==> src/rtl/counter_cmd_ctrl.sv <==
// Command front end for the up/down counter: synchronises and debounces three
// raw buttons, then turns their press pulses into registered up/ctrl commands.
module counter_cmd_ctrl #(
  parameter int unsigned DEBOUNCE_CYCLES = 4,
  parameter int unsigned CNT_W           = $clog2(DEBOUNCE_CYCLES) + 1
) (
  input  logic       clk,
  input  logic       rst_n,
  input  logic       btn_up_raw,
  input  logic       btn_down_raw,
  input  logic       btn_pause_raw,
  output logic       up,
  output logic       ctrl,
  output logic [2:0] state_o
);

  typedef enum logic [2:0] {
    STOPPED  = 3'd0,
    RUN_UP   = 3'd1,
    RUN_DOWN = 3'd2,
    PAUSED   = 3'd3,
    TURN     = 3'd4
  } state_e;

  localparam logic [CNT_W-1:0] CNT_LAST = CNT_W'(DEBOUNCE_CYCLES - 1);

  // Bit 0 = up, bit 1 = down, bit 2 = pause.
  logic [2:0]       raw;
  logic [2:0]       sync1_q, sync2_q, db_q, db_dly_q, press_q;
  logic [CNT_W-1:0] cnt_q [3];

  assign raw = {btn_pause_raw, btn_down_raw, btn_up_raw};

  always_ff @(posedge clk) begin
    if (!rst_n) begin
      sync1_q  <= '0;
      sync2_q  <= '0;
      db_q     <= '0;
      db_dly_q <= '0;
      press_q  <= '0;
      for (int unsigned i = 0; i < 3; i++) cnt_q[i] <= '0;
    end else begin
      sync1_q  <= raw;
      sync2_q  <= sync1_q;
      db_dly_q <= db_q;
      press_q  <= db_q & ~db_dly_q;
      // Any sample matching the current level restarts the count.
      for (int unsigned i = 0; i < 3; i++) begin
        if (sync2_q[i] == db_q[i]) begin
          cnt_q[i] <= '0;
        end else if (cnt_q[i] == CNT_LAST) begin
          db_q[i]  <= sync2_q[i];
          cnt_q[i] <= '0;
        end else begin
          cnt_q[i] <= cnt_q[i] + 1'b1;
        end
      end
    end
  end

  state_e state_q, state_d;
  logic   saved_dir_q, saved_dir_d;
  logic   turn_dir_q, turn_dir_d;
  logic   up_q, up_d, ctrl_q, ctrl_d;
  logic   p_up, p_dn, p_ps;

  assign p_up = press_q[0];
  assign p_dn = press_q[1];
  assign p_ps = press_q[2];

  always_comb begin
    state_d     = state_q;
    saved_dir_d = saved_dir_q;
    turn_dir_d  = turn_dir_q;
    case (state_q)
      STOPPED: begin
        if (p_up && !p_dn)      state_d = RUN_UP;
        else if (p_dn && !p_up) state_d = RUN_DOWN;
      end
      RUN_UP: begin
        if (p_ps) begin
          state_d     = PAUSED;
          saved_dir_d = 1'b1;
        end else if (p_dn && !p_up) begin
          state_d    = TURN;
          turn_dir_d = 1'b0;
        end
      end
      RUN_DOWN: begin
        if (p_ps) begin
          state_d     = PAUSED;
          saved_dir_d = 1'b0;
        end else if (p_up && !p_dn) begin
          state_d    = TURN;
          turn_dir_d = 1'b1;
        end
      end
      PAUSED: begin
        if (p_ps)               state_d = saved_dir_q ? RUN_UP : RUN_DOWN;
        else if (p_up && !p_dn) state_d = RUN_UP;
        else if (p_dn && !p_up) state_d = RUN_DOWN;
      end
      TURN:    state_d = turn_dir_q ? RUN_UP : RUN_DOWN;
      default: state_d = STOPPED;
    endcase
  end

  // Outputs decoded from the next state so they move on the same edge as it.
  always_comb begin
    up_d   = 1'b1;
    ctrl_d = 1'b1;
    case (state_d)
      RUN_UP: begin
        up_d   = 1'b1;
        ctrl_d = 1'b0;
      end
      RUN_DOWN: begin
        up_d   = 1'b0;
        ctrl_d = 1'b0;
      end
      PAUSED:  up_d = saved_dir_d;
      TURN:    up_d = turn_dir_d;
      default: begin
        up_d   = 1'b1;
        ctrl_d = 1'b1;
      end
    endcase
  end

  always_ff @(posedge clk) begin
    if (!rst_n) begin
      state_q     <= STOPPED;
      saved_dir_q <= 1'b0;
      turn_dir_q  <= 1'b0;
      up_q        <= 1'b1;
      ctrl_q      <= 1'b1;
    end else begin
      state_q     <= state_d;
      saved_dir_q <= saved_dir_d;
      turn_dir_q  <= turn_dir_d;
      up_q        <= up_d;
      ctrl_q      <= ctrl_d;
    end
  end

  assign up      = up_q;
  assign ctrl    = ctrl_q;
  assign state_o = state_q;

endmodule

==> config.mk <==
export PLATFORM = ihp-sg13g2
export DESIGN_NAME = counter_cmd_ctrl
export DESIGN_NICKNAME = d
export VERILOG_FILES = /design/src/rtl/counter_cmd_ctrl.sv
export SDC_FILE = /design/constraint.sdc
export NUM_CORES = 1
export LEC_CHECK = 0
export BUFFER_PORTS_ARGS = -buffer_cell sg13g2_buf_2
export CORE_ASPECT_RATIO = 1.25
export CORE_MARGIN = 17
export CORE_UTILIZATION = 52
export CTS_CLUSTER_SIZE = 6
export DETAILED_ROUTE_END_ITERATION = 7
export HOLD_SLACK_MARGIN = 0.12
export PLACE_DENSITY = 0.76
export SYNTH_ARGS = -nofsm -noshare
export SYNTH_HDL_FRONTEND = slang
export SYNTH_SLANG_ARGS = --single-unit
export TNS_END_PERCENT = 20
==> constraint.sdc <==
create_clock -name clk -period 0.98 [get_ports clk]
set_input_delay 0.098 -clock clk [delete_from_list [all_inputs] [get_ports clk]]
set_output_delay 0.098 -clock clk [all_outputs]
set_load 0.01 [all_outputs]
==> flow_summary.toml, run 1 <==
[synth]
post_synth_instance_area_um2 = 2533
ys_seq_elements = 31
ys_warn_count = 1
syn_avg_cell_area_um2 = 18.76
muxShareOfSynthArea_pct = 0
synthSimpleGateAreaFrac_pct = 22.99
synth.distinct_cells = 24
ys_seq_area_share_pct = 59.96
syn_inst = 135
synth_compound_area_share_pct = 7.877
synth_comb_area_leader = "simple AND/OR/NAND/NOR gates"
synth-xor-area-share_pct = 4.012

[global_routing]
grt_util_all_layers_pct = 5.227
grt_start_max_net_pins = 9
antenna_found_initial = 0
grt_pass1_wl_mm = 6.033
first_global_vias = 1080
overflow = 0

[flow_run]
cap_viol_max_count = 0

[cts]
cts_buffer_depth = 2
clock-sinks = 31
cts_buffers = 9
cts.reportedPaths.clkPinSlew_ns = 0.03
clk_latency_ns = 0.21
cts_tree = "done"
cts_max_level = 3
clockRootBuffer = "buf_4"

[floorplanning]
core_um2 = 4681
row_count = 20
die_h_um = 112.0
tapCellCount = 0
num_io_pins = 10
die_w_um = 96.43
die-area_um2 = 10800
start_util_pct = 54.11

[sta]
finalCriticalPeriod_ns = 1.041
holdWs_ns = 0.1571
tns_ns = -0.1584
hold_viol_final = 0
finalSetupViolations = 4
setup_ws_ns = -0.06122
relSlewSlack_pct = 94.13
fmax_mhz = 960.4
rsz0062_at_grt = "yes"
slew_violations = 0
drv_fanout = 0
fin_skew_ns = 0.002819
worst_pin_slew_ns = 0.1471
period_share_pct = 106.2

[pwr]
powerDensity_nw_per_um2 = 811.5
p_leak_nw = 108.2
ir_drop_v = 0.007326

[worst_setup_path]
crit_path_start_kind = "flip-flop"
crit_type = "flip-flop to flip-flop"
required_ns = 1.07
path_cells = "nor2_2 > a21oi_1 > nand3_1 > a221oi_1 > buf_2 > xor2_1 > nand2_1"
critical-path-slowest-cell = "dfrbpq_2"
slowest_delay_ns = 0.22
crit_path_end_kind = "flip-flop"
reg2regPathDepth = 7
crit_fanout = 7
crit_arrival_ns = 1.13

[layout]
layout_common_cells = "31 x tiehi, 28 x dfrbpq_1, 21 x buf_1, 17 x nand2_1, 14 x buf_2"
fillers = 237
nets = 210
multi_input_area_um2 = 898.1
final_common_cell = "tiehi"
seq_area_um2 = 1524
syn_to_final_growth_pct = 25.07
drive_gt1_share_pct = 15.24
diodes = 0
utilization_pct = 67.67
final_cells = 210

[worst_hold_path]
min_path_type = "input pin to flip-flop"
holdPathStages = 3

[routing]
drtIter0Drc = 102
ant_nets = 0
viasPerCell = 4.914
wl_per_cell_um = 16.29
drc_errors = 0
dr.pass1.iters = 4
vias = 1032
drt_wl_total_mm = 3.421

[placement]
dpl.cell_count = 189
dpl.hpwl_mm = 2.543
port_buffers = 9
gp_congestion = 0.4913

[status]
violations = "negative setup slack"
status = "finished with violations"
==> path summary, 6_finish.rpt <==
path / start / endpoint / slack (ns)
worst min-delay path: rst_n / state_o[1] / 0.16
worst max register to register: state_o[0] / ctrl / -0.06
worst min register to register: db_dly_q[1] / press_q[1] / 0.23
worst max-delay path: state_o[0] / ctrl / -0.06
==> sequential cells by signal (all words and copies together) (netlist names) <==
name / cells
press_q: 3
up: 1
cnt_q: 9
turn_dir_q: 1
sync2_q: 3
db_q: 3
saved_dir_q: 1
ctrl: 1
db_dly_q: 3
state_o: 3
sync1_q: 3
==> cell usage after synthesis <==
cell | count | area share, %
buf_16 | 1 | 1.8
nand3b_1 | 1 | 0.50
and2_1 | 12 | 4.3
nor2b_1 | 11 | 3.9
inv_1 | 3 | 0.64
buf_1 | 2 | 0.57
nand4_1 | 1 | 0.43
a221oi_1 | 1 | 0.57
tiehi | 1 | 0.29
xor2_1 | 4 | 2.3
a22oi_1 | 2 | 0.86
nor2_2 | 1 | 0.43
nand2b_1 | 4 | 1.4
buf_8 | 2 | 1.9
nand2_1 | 17 | 4.9
and4_1 | 3 | 1.7
nor3_1 | 1 | 0.36
o21ai_1 | 9 | 3.2
nand3_1 | 3 | 1.1
nor2_1 | 12 | 3.4
xnor2_1 | 3 | 1.7
dfrbpq_1 | 31 | 60
or3_1 | 1 | 0.50
a21oi_1 | 9 | 3.2
==> routing by layer <==
metal / vias up / wire, um / GRT usage, %
Metal5: - / 0 / 0
Metal3: 24 / 1197 / 6.413
Metal2: 422 / 2139 / 15.60
Metal4: 0 / 84 / 0.2802
Metal1: 586 / - / -
==> worst max-delay path: cells and delay by family, from the launching register on <==
| kind | cells | cell delay (ns) |
|---|---|---|
| flip-flops | 1 | 0.22 |
| AND/OR/NAND/NOR | 3 | 0.21 |
| buffers and inverters | 1 | 0.12 |
| XOR/XNOR | 1 | 0.10 |
| AO/OA/AOI/OAI | 2 | 0.26 |
==> cells by family after synthesis <==
family	after synthesis
flip-flops	31
other	1
XOR/XNOR	7
AND/OR/NAND/NOR	67
AO/OA/AOI/OAI	21
buffers and inverters	8
==> report_power, final <==
part	total [mW]	switching, mW	internal, mW
Clock	0.703	0.296	0.407
Combinational	0.126	0.0628	0.0632
Sequential	1.74	0.0110	1.73
==> cell type report <==
class	count	share of cell area (%)
Tie cell	31	7.102
Timing Repair Buffer	34	10.25
Inverter	3	0.5155
Clock buffer	15	5.498
Sequential cell	31	48.11
Clock inverter	1	0.1718
Multi-Input combinational cell	95	28.35
==> per-stage QoR <==
| stage | worst slack [ns] | total power, mW | cell area, um^2 |
|---|---|---|---|
| 3_3_place_gp | -0.06044 | 1.863 | 2879 |
| 6_report | -0.06122 | 2.571 | 3168 |
| 4_1_cts | -0.03716 | 2.587 | 3168 |
| 3_5_place_dp | -0.08122 | 1.867 | 2879 |
| 2_1_floorplan | -0.06981 | 1.834 | 2754 |
| 5_1_grt | -0.1672 | 2.666 | 3168 |
==> timing repair <==
item	CTS	global route
setup endpoints to repair	4	5
hold buffers	4	0
gates resized for setup	8	0
endpoints found under the hold margin	8	0
setup buffers	1	0
pin swaps	5	0
(Power assumes the default switching activity.)
==> run 2: changes to the inputs <==
--- a/config.mk
+++ b/config.mk
@@ -7,7 +7,7 @@
 export LEC_CHECK = 0
 export BUFFER_PORTS_ARGS = -buffer_cell sg13g2_buf_2
 export CORE_ASPECT_RATIO = 1.25
-export CORE_MARGIN = 17
+export CORE_MARGIN = 25
 export CORE_UTILIZATION = 52
 export CTS_CLUSTER_SIZE = 6
 export DETAILED_ROUTE_END_ITERATION = 7
==> run 2 against run 1 <==
Net effect: wire length is 5.6% higher; the flow still finishes with violations (negative setup slack); critical path depth unchanged; design area is 0.23% lower; largest power group unchanged; largest cell class unchanged; die area increased by 33%; hold slack improved by 0.074 ns; combinational power about the same; first-iteration DRC count down 55%.
==> flow_summary.toml, run 2 (synthesis gave the netlist of run 1 again) <==
[pwr]
intPower_mw = 2.190
ir_drop_v = 0.007352
clkPwrFrac_pct = 26.8
powerDensity_nw_per_um2 = 808.4
p_seq_share_pct = 68.2
combPwrFrac_pct = 5.0
power_mw = 2.555
power.switching_uw = 365.3
p_leak_nw = 113.3
netSwitchingFraction_pct = 14.30

[sta]
tns_ns = -0.1544
fmax_mhz = 973.9
worst_pin_slew_ns = 0.1411
slew_violations = 0
relSlewSlack_pct = 94.37
setup_ws_ns = -0.04683
finalCriticalPeriod_ns = 1.027
hold_viol_final = 0
finalSetupViolations = 4
holdWs_ns = 0.2308
fin_skew_ns = 0.006388
period_share_pct = 104.8
drv_fanout = 0
rsz0062_at_grt = "yes"

[placement]
dpl.hpwl_mm = 2.637
dpl.cell_count = 189
gp_congestion = 0.4836
post_dp_cell_area_um2 = 2881
dp_slack_ns = -0.08153
port_buffers = 9

[worst_setup_path]
rrSetupSlack_ns = -0.05
slowest_delay_ns = 0.21
crit_path_end_kind = "flip-flop"
crit_type = "flip-flop to flip-flop"
crit_fanout = 4
critical-path-slowest-cell = "dfrbpq_2"
path_cells = "nor2_2 > o21ai_1 > nand3_1 > a221oi_1 > buf_2 > xor2_1 > nand2_1"
crit_arrival_ns = 1.12
crit_path_start_kind = "flip-flop"
required_ns = 1.07

[routing]
drt_wl_total_mm = 3.612
wl_metal2_mm = 2.163
wl_per_cell_um = 17.28
dr_wl_metal4_um = 94
viasPerCell = 5.144
dr_wl_metal3_mm = 1.354
drtIter0Drc = 46
ant_nets = 0
vias = 1075
dr.pass1.iters = 4
drc_errors = 0

[floorplanning]
start_util_pct = 54.11
core_um2 = 4681
die_w_um = 112.4
row_count = 20
die-area_um2 = 14390
num_io_pins = 10
tapCellCount = 0
die_h_um = 128.0

[flow_run]
cap_viol_max_count = 0

[global_routing]
grt_pass1_wl_mm = 6.156
first_global_vias = 1087
overflow = 0
antenna_found_initial = 0
grt_start_max_net_pins = 9
grt_util_all_layers_pct = 3.989

[cts]
cts_max_level = 3
cts_buffer_depth = 2
clockRootBuffer = "buf_4"
cts_tree = "done"
cts_buffers = 9
clk_latency_ns = 0.21
clock-sinks = 31
cts.reportedPaths.clkPinSlew_ns = 0.04

[layout]
final_cell_area_um2 = 3161
final_cells = 209
utilization_pct = 67.52
syn_to_final_growth_pct = 24.78
layout_common_cells = "31 x tiehi, 27 x dfrbpq_1, 19 x buf_1, 17 x nand2_1, 15 x buf_2"
diodes = 0
regMostFlops = "cnt_q"
fillers = 220
nets = 210
final_common_cell = "tiehi"
largest_reg_flops = 9
drive_gt1_share_pct = 15.79

[status]
violations = "negative setup slack"
status = "finished with violations"

[worst_hold_path]
min_path_type = "flip-flop to flip-flop"
[run 2: cell count changes in the layout (fill, tap and decap cells not counted), sizes merged]
cell	change
buf	-1
[run 2: worst paths after layout]
| path | endpoint | from | cells after the start |
|---|---|---|---|
| setup / recovery | ctrl | state_o[1] | 7 |
| hold / removal | press_q[1] | db_dly_q[1] | 1 |
| setup reg to reg | ctrl | state_o[1] | 7 |
| hold reg to reg | press_q[1] | db_dly_q[1] | 1 |
[run 2: worst max-delay path, delay by kind of cell (launching register included)]
kind,cells,cell delay (ns)
flops,1,0.21
compound gates,2,0.27
xor+xnor,1,0.10
buf+inv,1,0.12
simple gates,3,0.21
[run 2: area by class of cell]
| class | instances | area [um^2] | share of cell area (%) |
|---|---|---|---|
| Multi-Input combinational cell | 95 | 894.5 | 28.30 |
| Clock inverter | 1 | 5.443 | 0.1722 |
| Clock buffer | 14 | 166.9 | 5.281 |
| Sequential cell | 31 | 1526 | 48.28 |
| Timing Repair Buffer | 34 | 326.6 | 10.33 |
| Tie cell | 31 | 225.0 | 7.118 |
| Inverter | 3 | 16.33 | 0.5166 |
[run 2: routing by layer]
layer,up-vias,global-route usage (%),part of all wire (%)
Metal4,0,0,2.6
Metal1,580,-,-
Metal2,473,11.74,60
Metal3,22,5.075,37
Metal5,-,0,0
[run 2: power groups by stage]
stage	sequential, mW	clock [mW]	combinational, mW
detailed placement	1.76	0	0.107
CTS	1.74	0.701	0.124
global placement	1.76	0	0.104
global route	1.74	0.765	0.144
finish	1.74	0.686	0.128
floorplan	1.76	0	0.0755
[run 2: repair_timing]
action                                 in CTS  in global routing
pin swaps                                   5                  3
setup endpoints to repair                   4                  5
gates resized for setup                     4                  4
setup buffers                               1                  0
hold buffers                                4                  0
endpoints found under the hold margin       7                  0
==> run 3: changes to the inputs <==
--- a/config.mk
+++ b/config.mk
@@ -13,6 +13,7 @@
 export DETAILED_ROUTE_END_ITERATION = 7
 export HOLD_SLACK_MARGIN = 0.12
 export PLACE_DENSITY = 0.76
+export REMOVE_ABC_BUFFERS = 1
 export SYNTH_ARGS = -nofsm -noshare
 export SYNTH_HDL_FRONTEND = slang
 export SYNTH_SLANG_ARGS = --single-unit
==> run 3 against run 2 <==
Net effect: the flow still finishes with violations (negative setup slack); sequential power hardly changed; non-clock buffer count is 3 higher; wire length is 8.2% higher; largest power group unchanged; highest routed layer unchanged.
==> flow_summary.toml, run 3 (synthesis gave the netlist of run 1 again) <==
[placement]
post_dp_cell_area_um2 = 2879
dpl.hpwl_mm = 2.859
gp_congestion = 0.5120
port_buffers = 9

[sta]
worst_pin_slew_ns = 0.1668
fin_skew_ns = 0.005239
slew_violations = 0
finalCriticalPeriod_ns = 1.138
finalSetupViolations = 4
setup_ws_ns = -0.1581
tns_ns = -0.5224
drv_fanout = 0
hold_viol_final = 0
rsz0062_at_grt = "yes"
fmax_mhz = 878.7
relSlewSlack_pct = 93.35
period_share_pct = 116.1

[floorplanning]
die-area_um2 = 14390
die_w_um = 112.4
tapCellCount = 0
core_um2 = 4681
start_util_pct = 54.11
num_io_pins = 10
die_h_um = 128.0
row_count = 20

[layout]
final_common_cell = "tiehi"
nets = 213
fillers = 229
syn_to_final_growth_pct = 24.78
diodes = 0
layout_common_cells = "31 x tiehi, 27 x dfrbpq_1, 19 x buf_1, 17 x nand2_1"
drive_gt1_share_pct = 14.01
largest_reg_flops = 9
regMostFlops = "cnt_q"
final_cell_area_um2 = 3161

[global_routing]
first_global_vias = 1075
overflow = 0
busiest_layer = "Metal2"
gr-usage-metal4_pct = 0.5045
grt_pass1_wl_mm = 6.321
grt_util_all_layers_pct = 4.098
use_metal2_pct = 12.14
use_metal3_pct = 4.770
antenna_found_initial = 0
grt_start_max_net_pins = 9

[worst_setup_path]
crit_fanout = 5
crit_arrival_ns = 1.21
crit_type = "flip-flop to flip-flop"
required_ns = 1.05
crit_path_end_kind = "flip-flop"
crit_path_start_kind = "flip-flop"

[routing]
drt_wl_total_mm = 3.909
drtIter0Drc = 50
viasPerCell = 5.232
dr.pass1.iters = 4
wl_per_cell_um = 18.88
drc_errors = 0
vias = 1083
ant_nets = 0

[status]
status = "finished with violations"
violations = "negative setup slack"

[cts]
cts_buffers = 9
clk_latency_ns = 0.21
cts_tree = "done"
cts_max_level = 3
cts.reportedPaths.clkPinSlew_ns = 0.04
cts_buffer_depth = 2
clock-sinks = 31
clockRootBuffer = "buf_4"

[pwr]
p_leak_nw = 110.4
powerDensity_nw_per_um2 = 792.0
ir_drop_v = 0.004003

[flow_run]
cap_viol_max_count = 0

[worst_hold_path]
min_path_type = "input pin to flip-flop"
[run 3: changes by cell type in the layout (fill, tap and decap cells not counted), sizes merged]
cell | before | now
dlygate4sd3 | 4 | 5
buf | 44 | 41
[run 3: final timing paths]
path / from / to / slack (ns) / cells past startpoint
min reg2reg: db_dly_q[1] / press_q[1] / 0.23 / 1
max reg2reg: state_o[0] / up / -0.16 / 8
max: state_o[0] / up / -0.16 / 8
min: rst_n / ctrl / 0.21 / 3
[run 3: cell type report]
class / count / area, um^2 / area share [%]
Clock inverter: 1 / 5.443 / 0.1722
Inverter: 3 / 16.33 / 0.5166
Clock buffer: 9 / 130.6 / 4.133
Sequential cell: 31 / 1526 / 48.28
Multi-Input combinational cell: 95 / 890.9 / 28.19
Tie cell: 31 / 225.0 / 7.118
Timing Repair Buffer: 37 / 366.5 / 11.60
[run 3: timing repair]
item	CTS	global route
endpoints found under the hold margin	5	0
gates cloned	0	0
setup buffers	1	1
resized for setup	10	0
endpoints found under the setup margin	4	4
hold buffers	5	0
pin swaps	6	4
[run 3: power by group]
group | internal (mW) | switching (mW)
combinational | 0.0730 | 0.0711
clock | 0.338 | 0.279
sequential | 1.73 | 0.0102
total | 2.14 | 0.360
[run 3: worst max-delay path, cell delays in order, from the launching register on]
cell and delay [ns]:
dfrbpq_2 0.21, buf_1 0.09, buf_8 0.08, nor2b_2 0.12, o21ai_1 0.08, a21oi_1 0.09
or3_1 0.13, nand2b_1 0.09, nand4_1 0.11
[run 3: metrics by stage]
step	hold WS [ns]	cells	total power, mW	setup WS [ns]	utilization (%)
after global routing	0.2243	207	2.583	-0.2569	67.52
after floorplan	0.1623	160	1.818	-0.07991	-
after CTS	0.1998	206	2.508	-0.08107	67.36
after global placement	0.2188	190	1.862	-0.1090	61.51
final	0.2106	207	2.503	-0.1581	67.52
after detailed placement	0.2203	190	1.867	-0.1647	61.51
[run 3: layer usage]
layer	wire, um	part of all wire, %
Metal4	213	5.4
Metal5	0	0
Metal2	2378	61
Metal3	1317	34
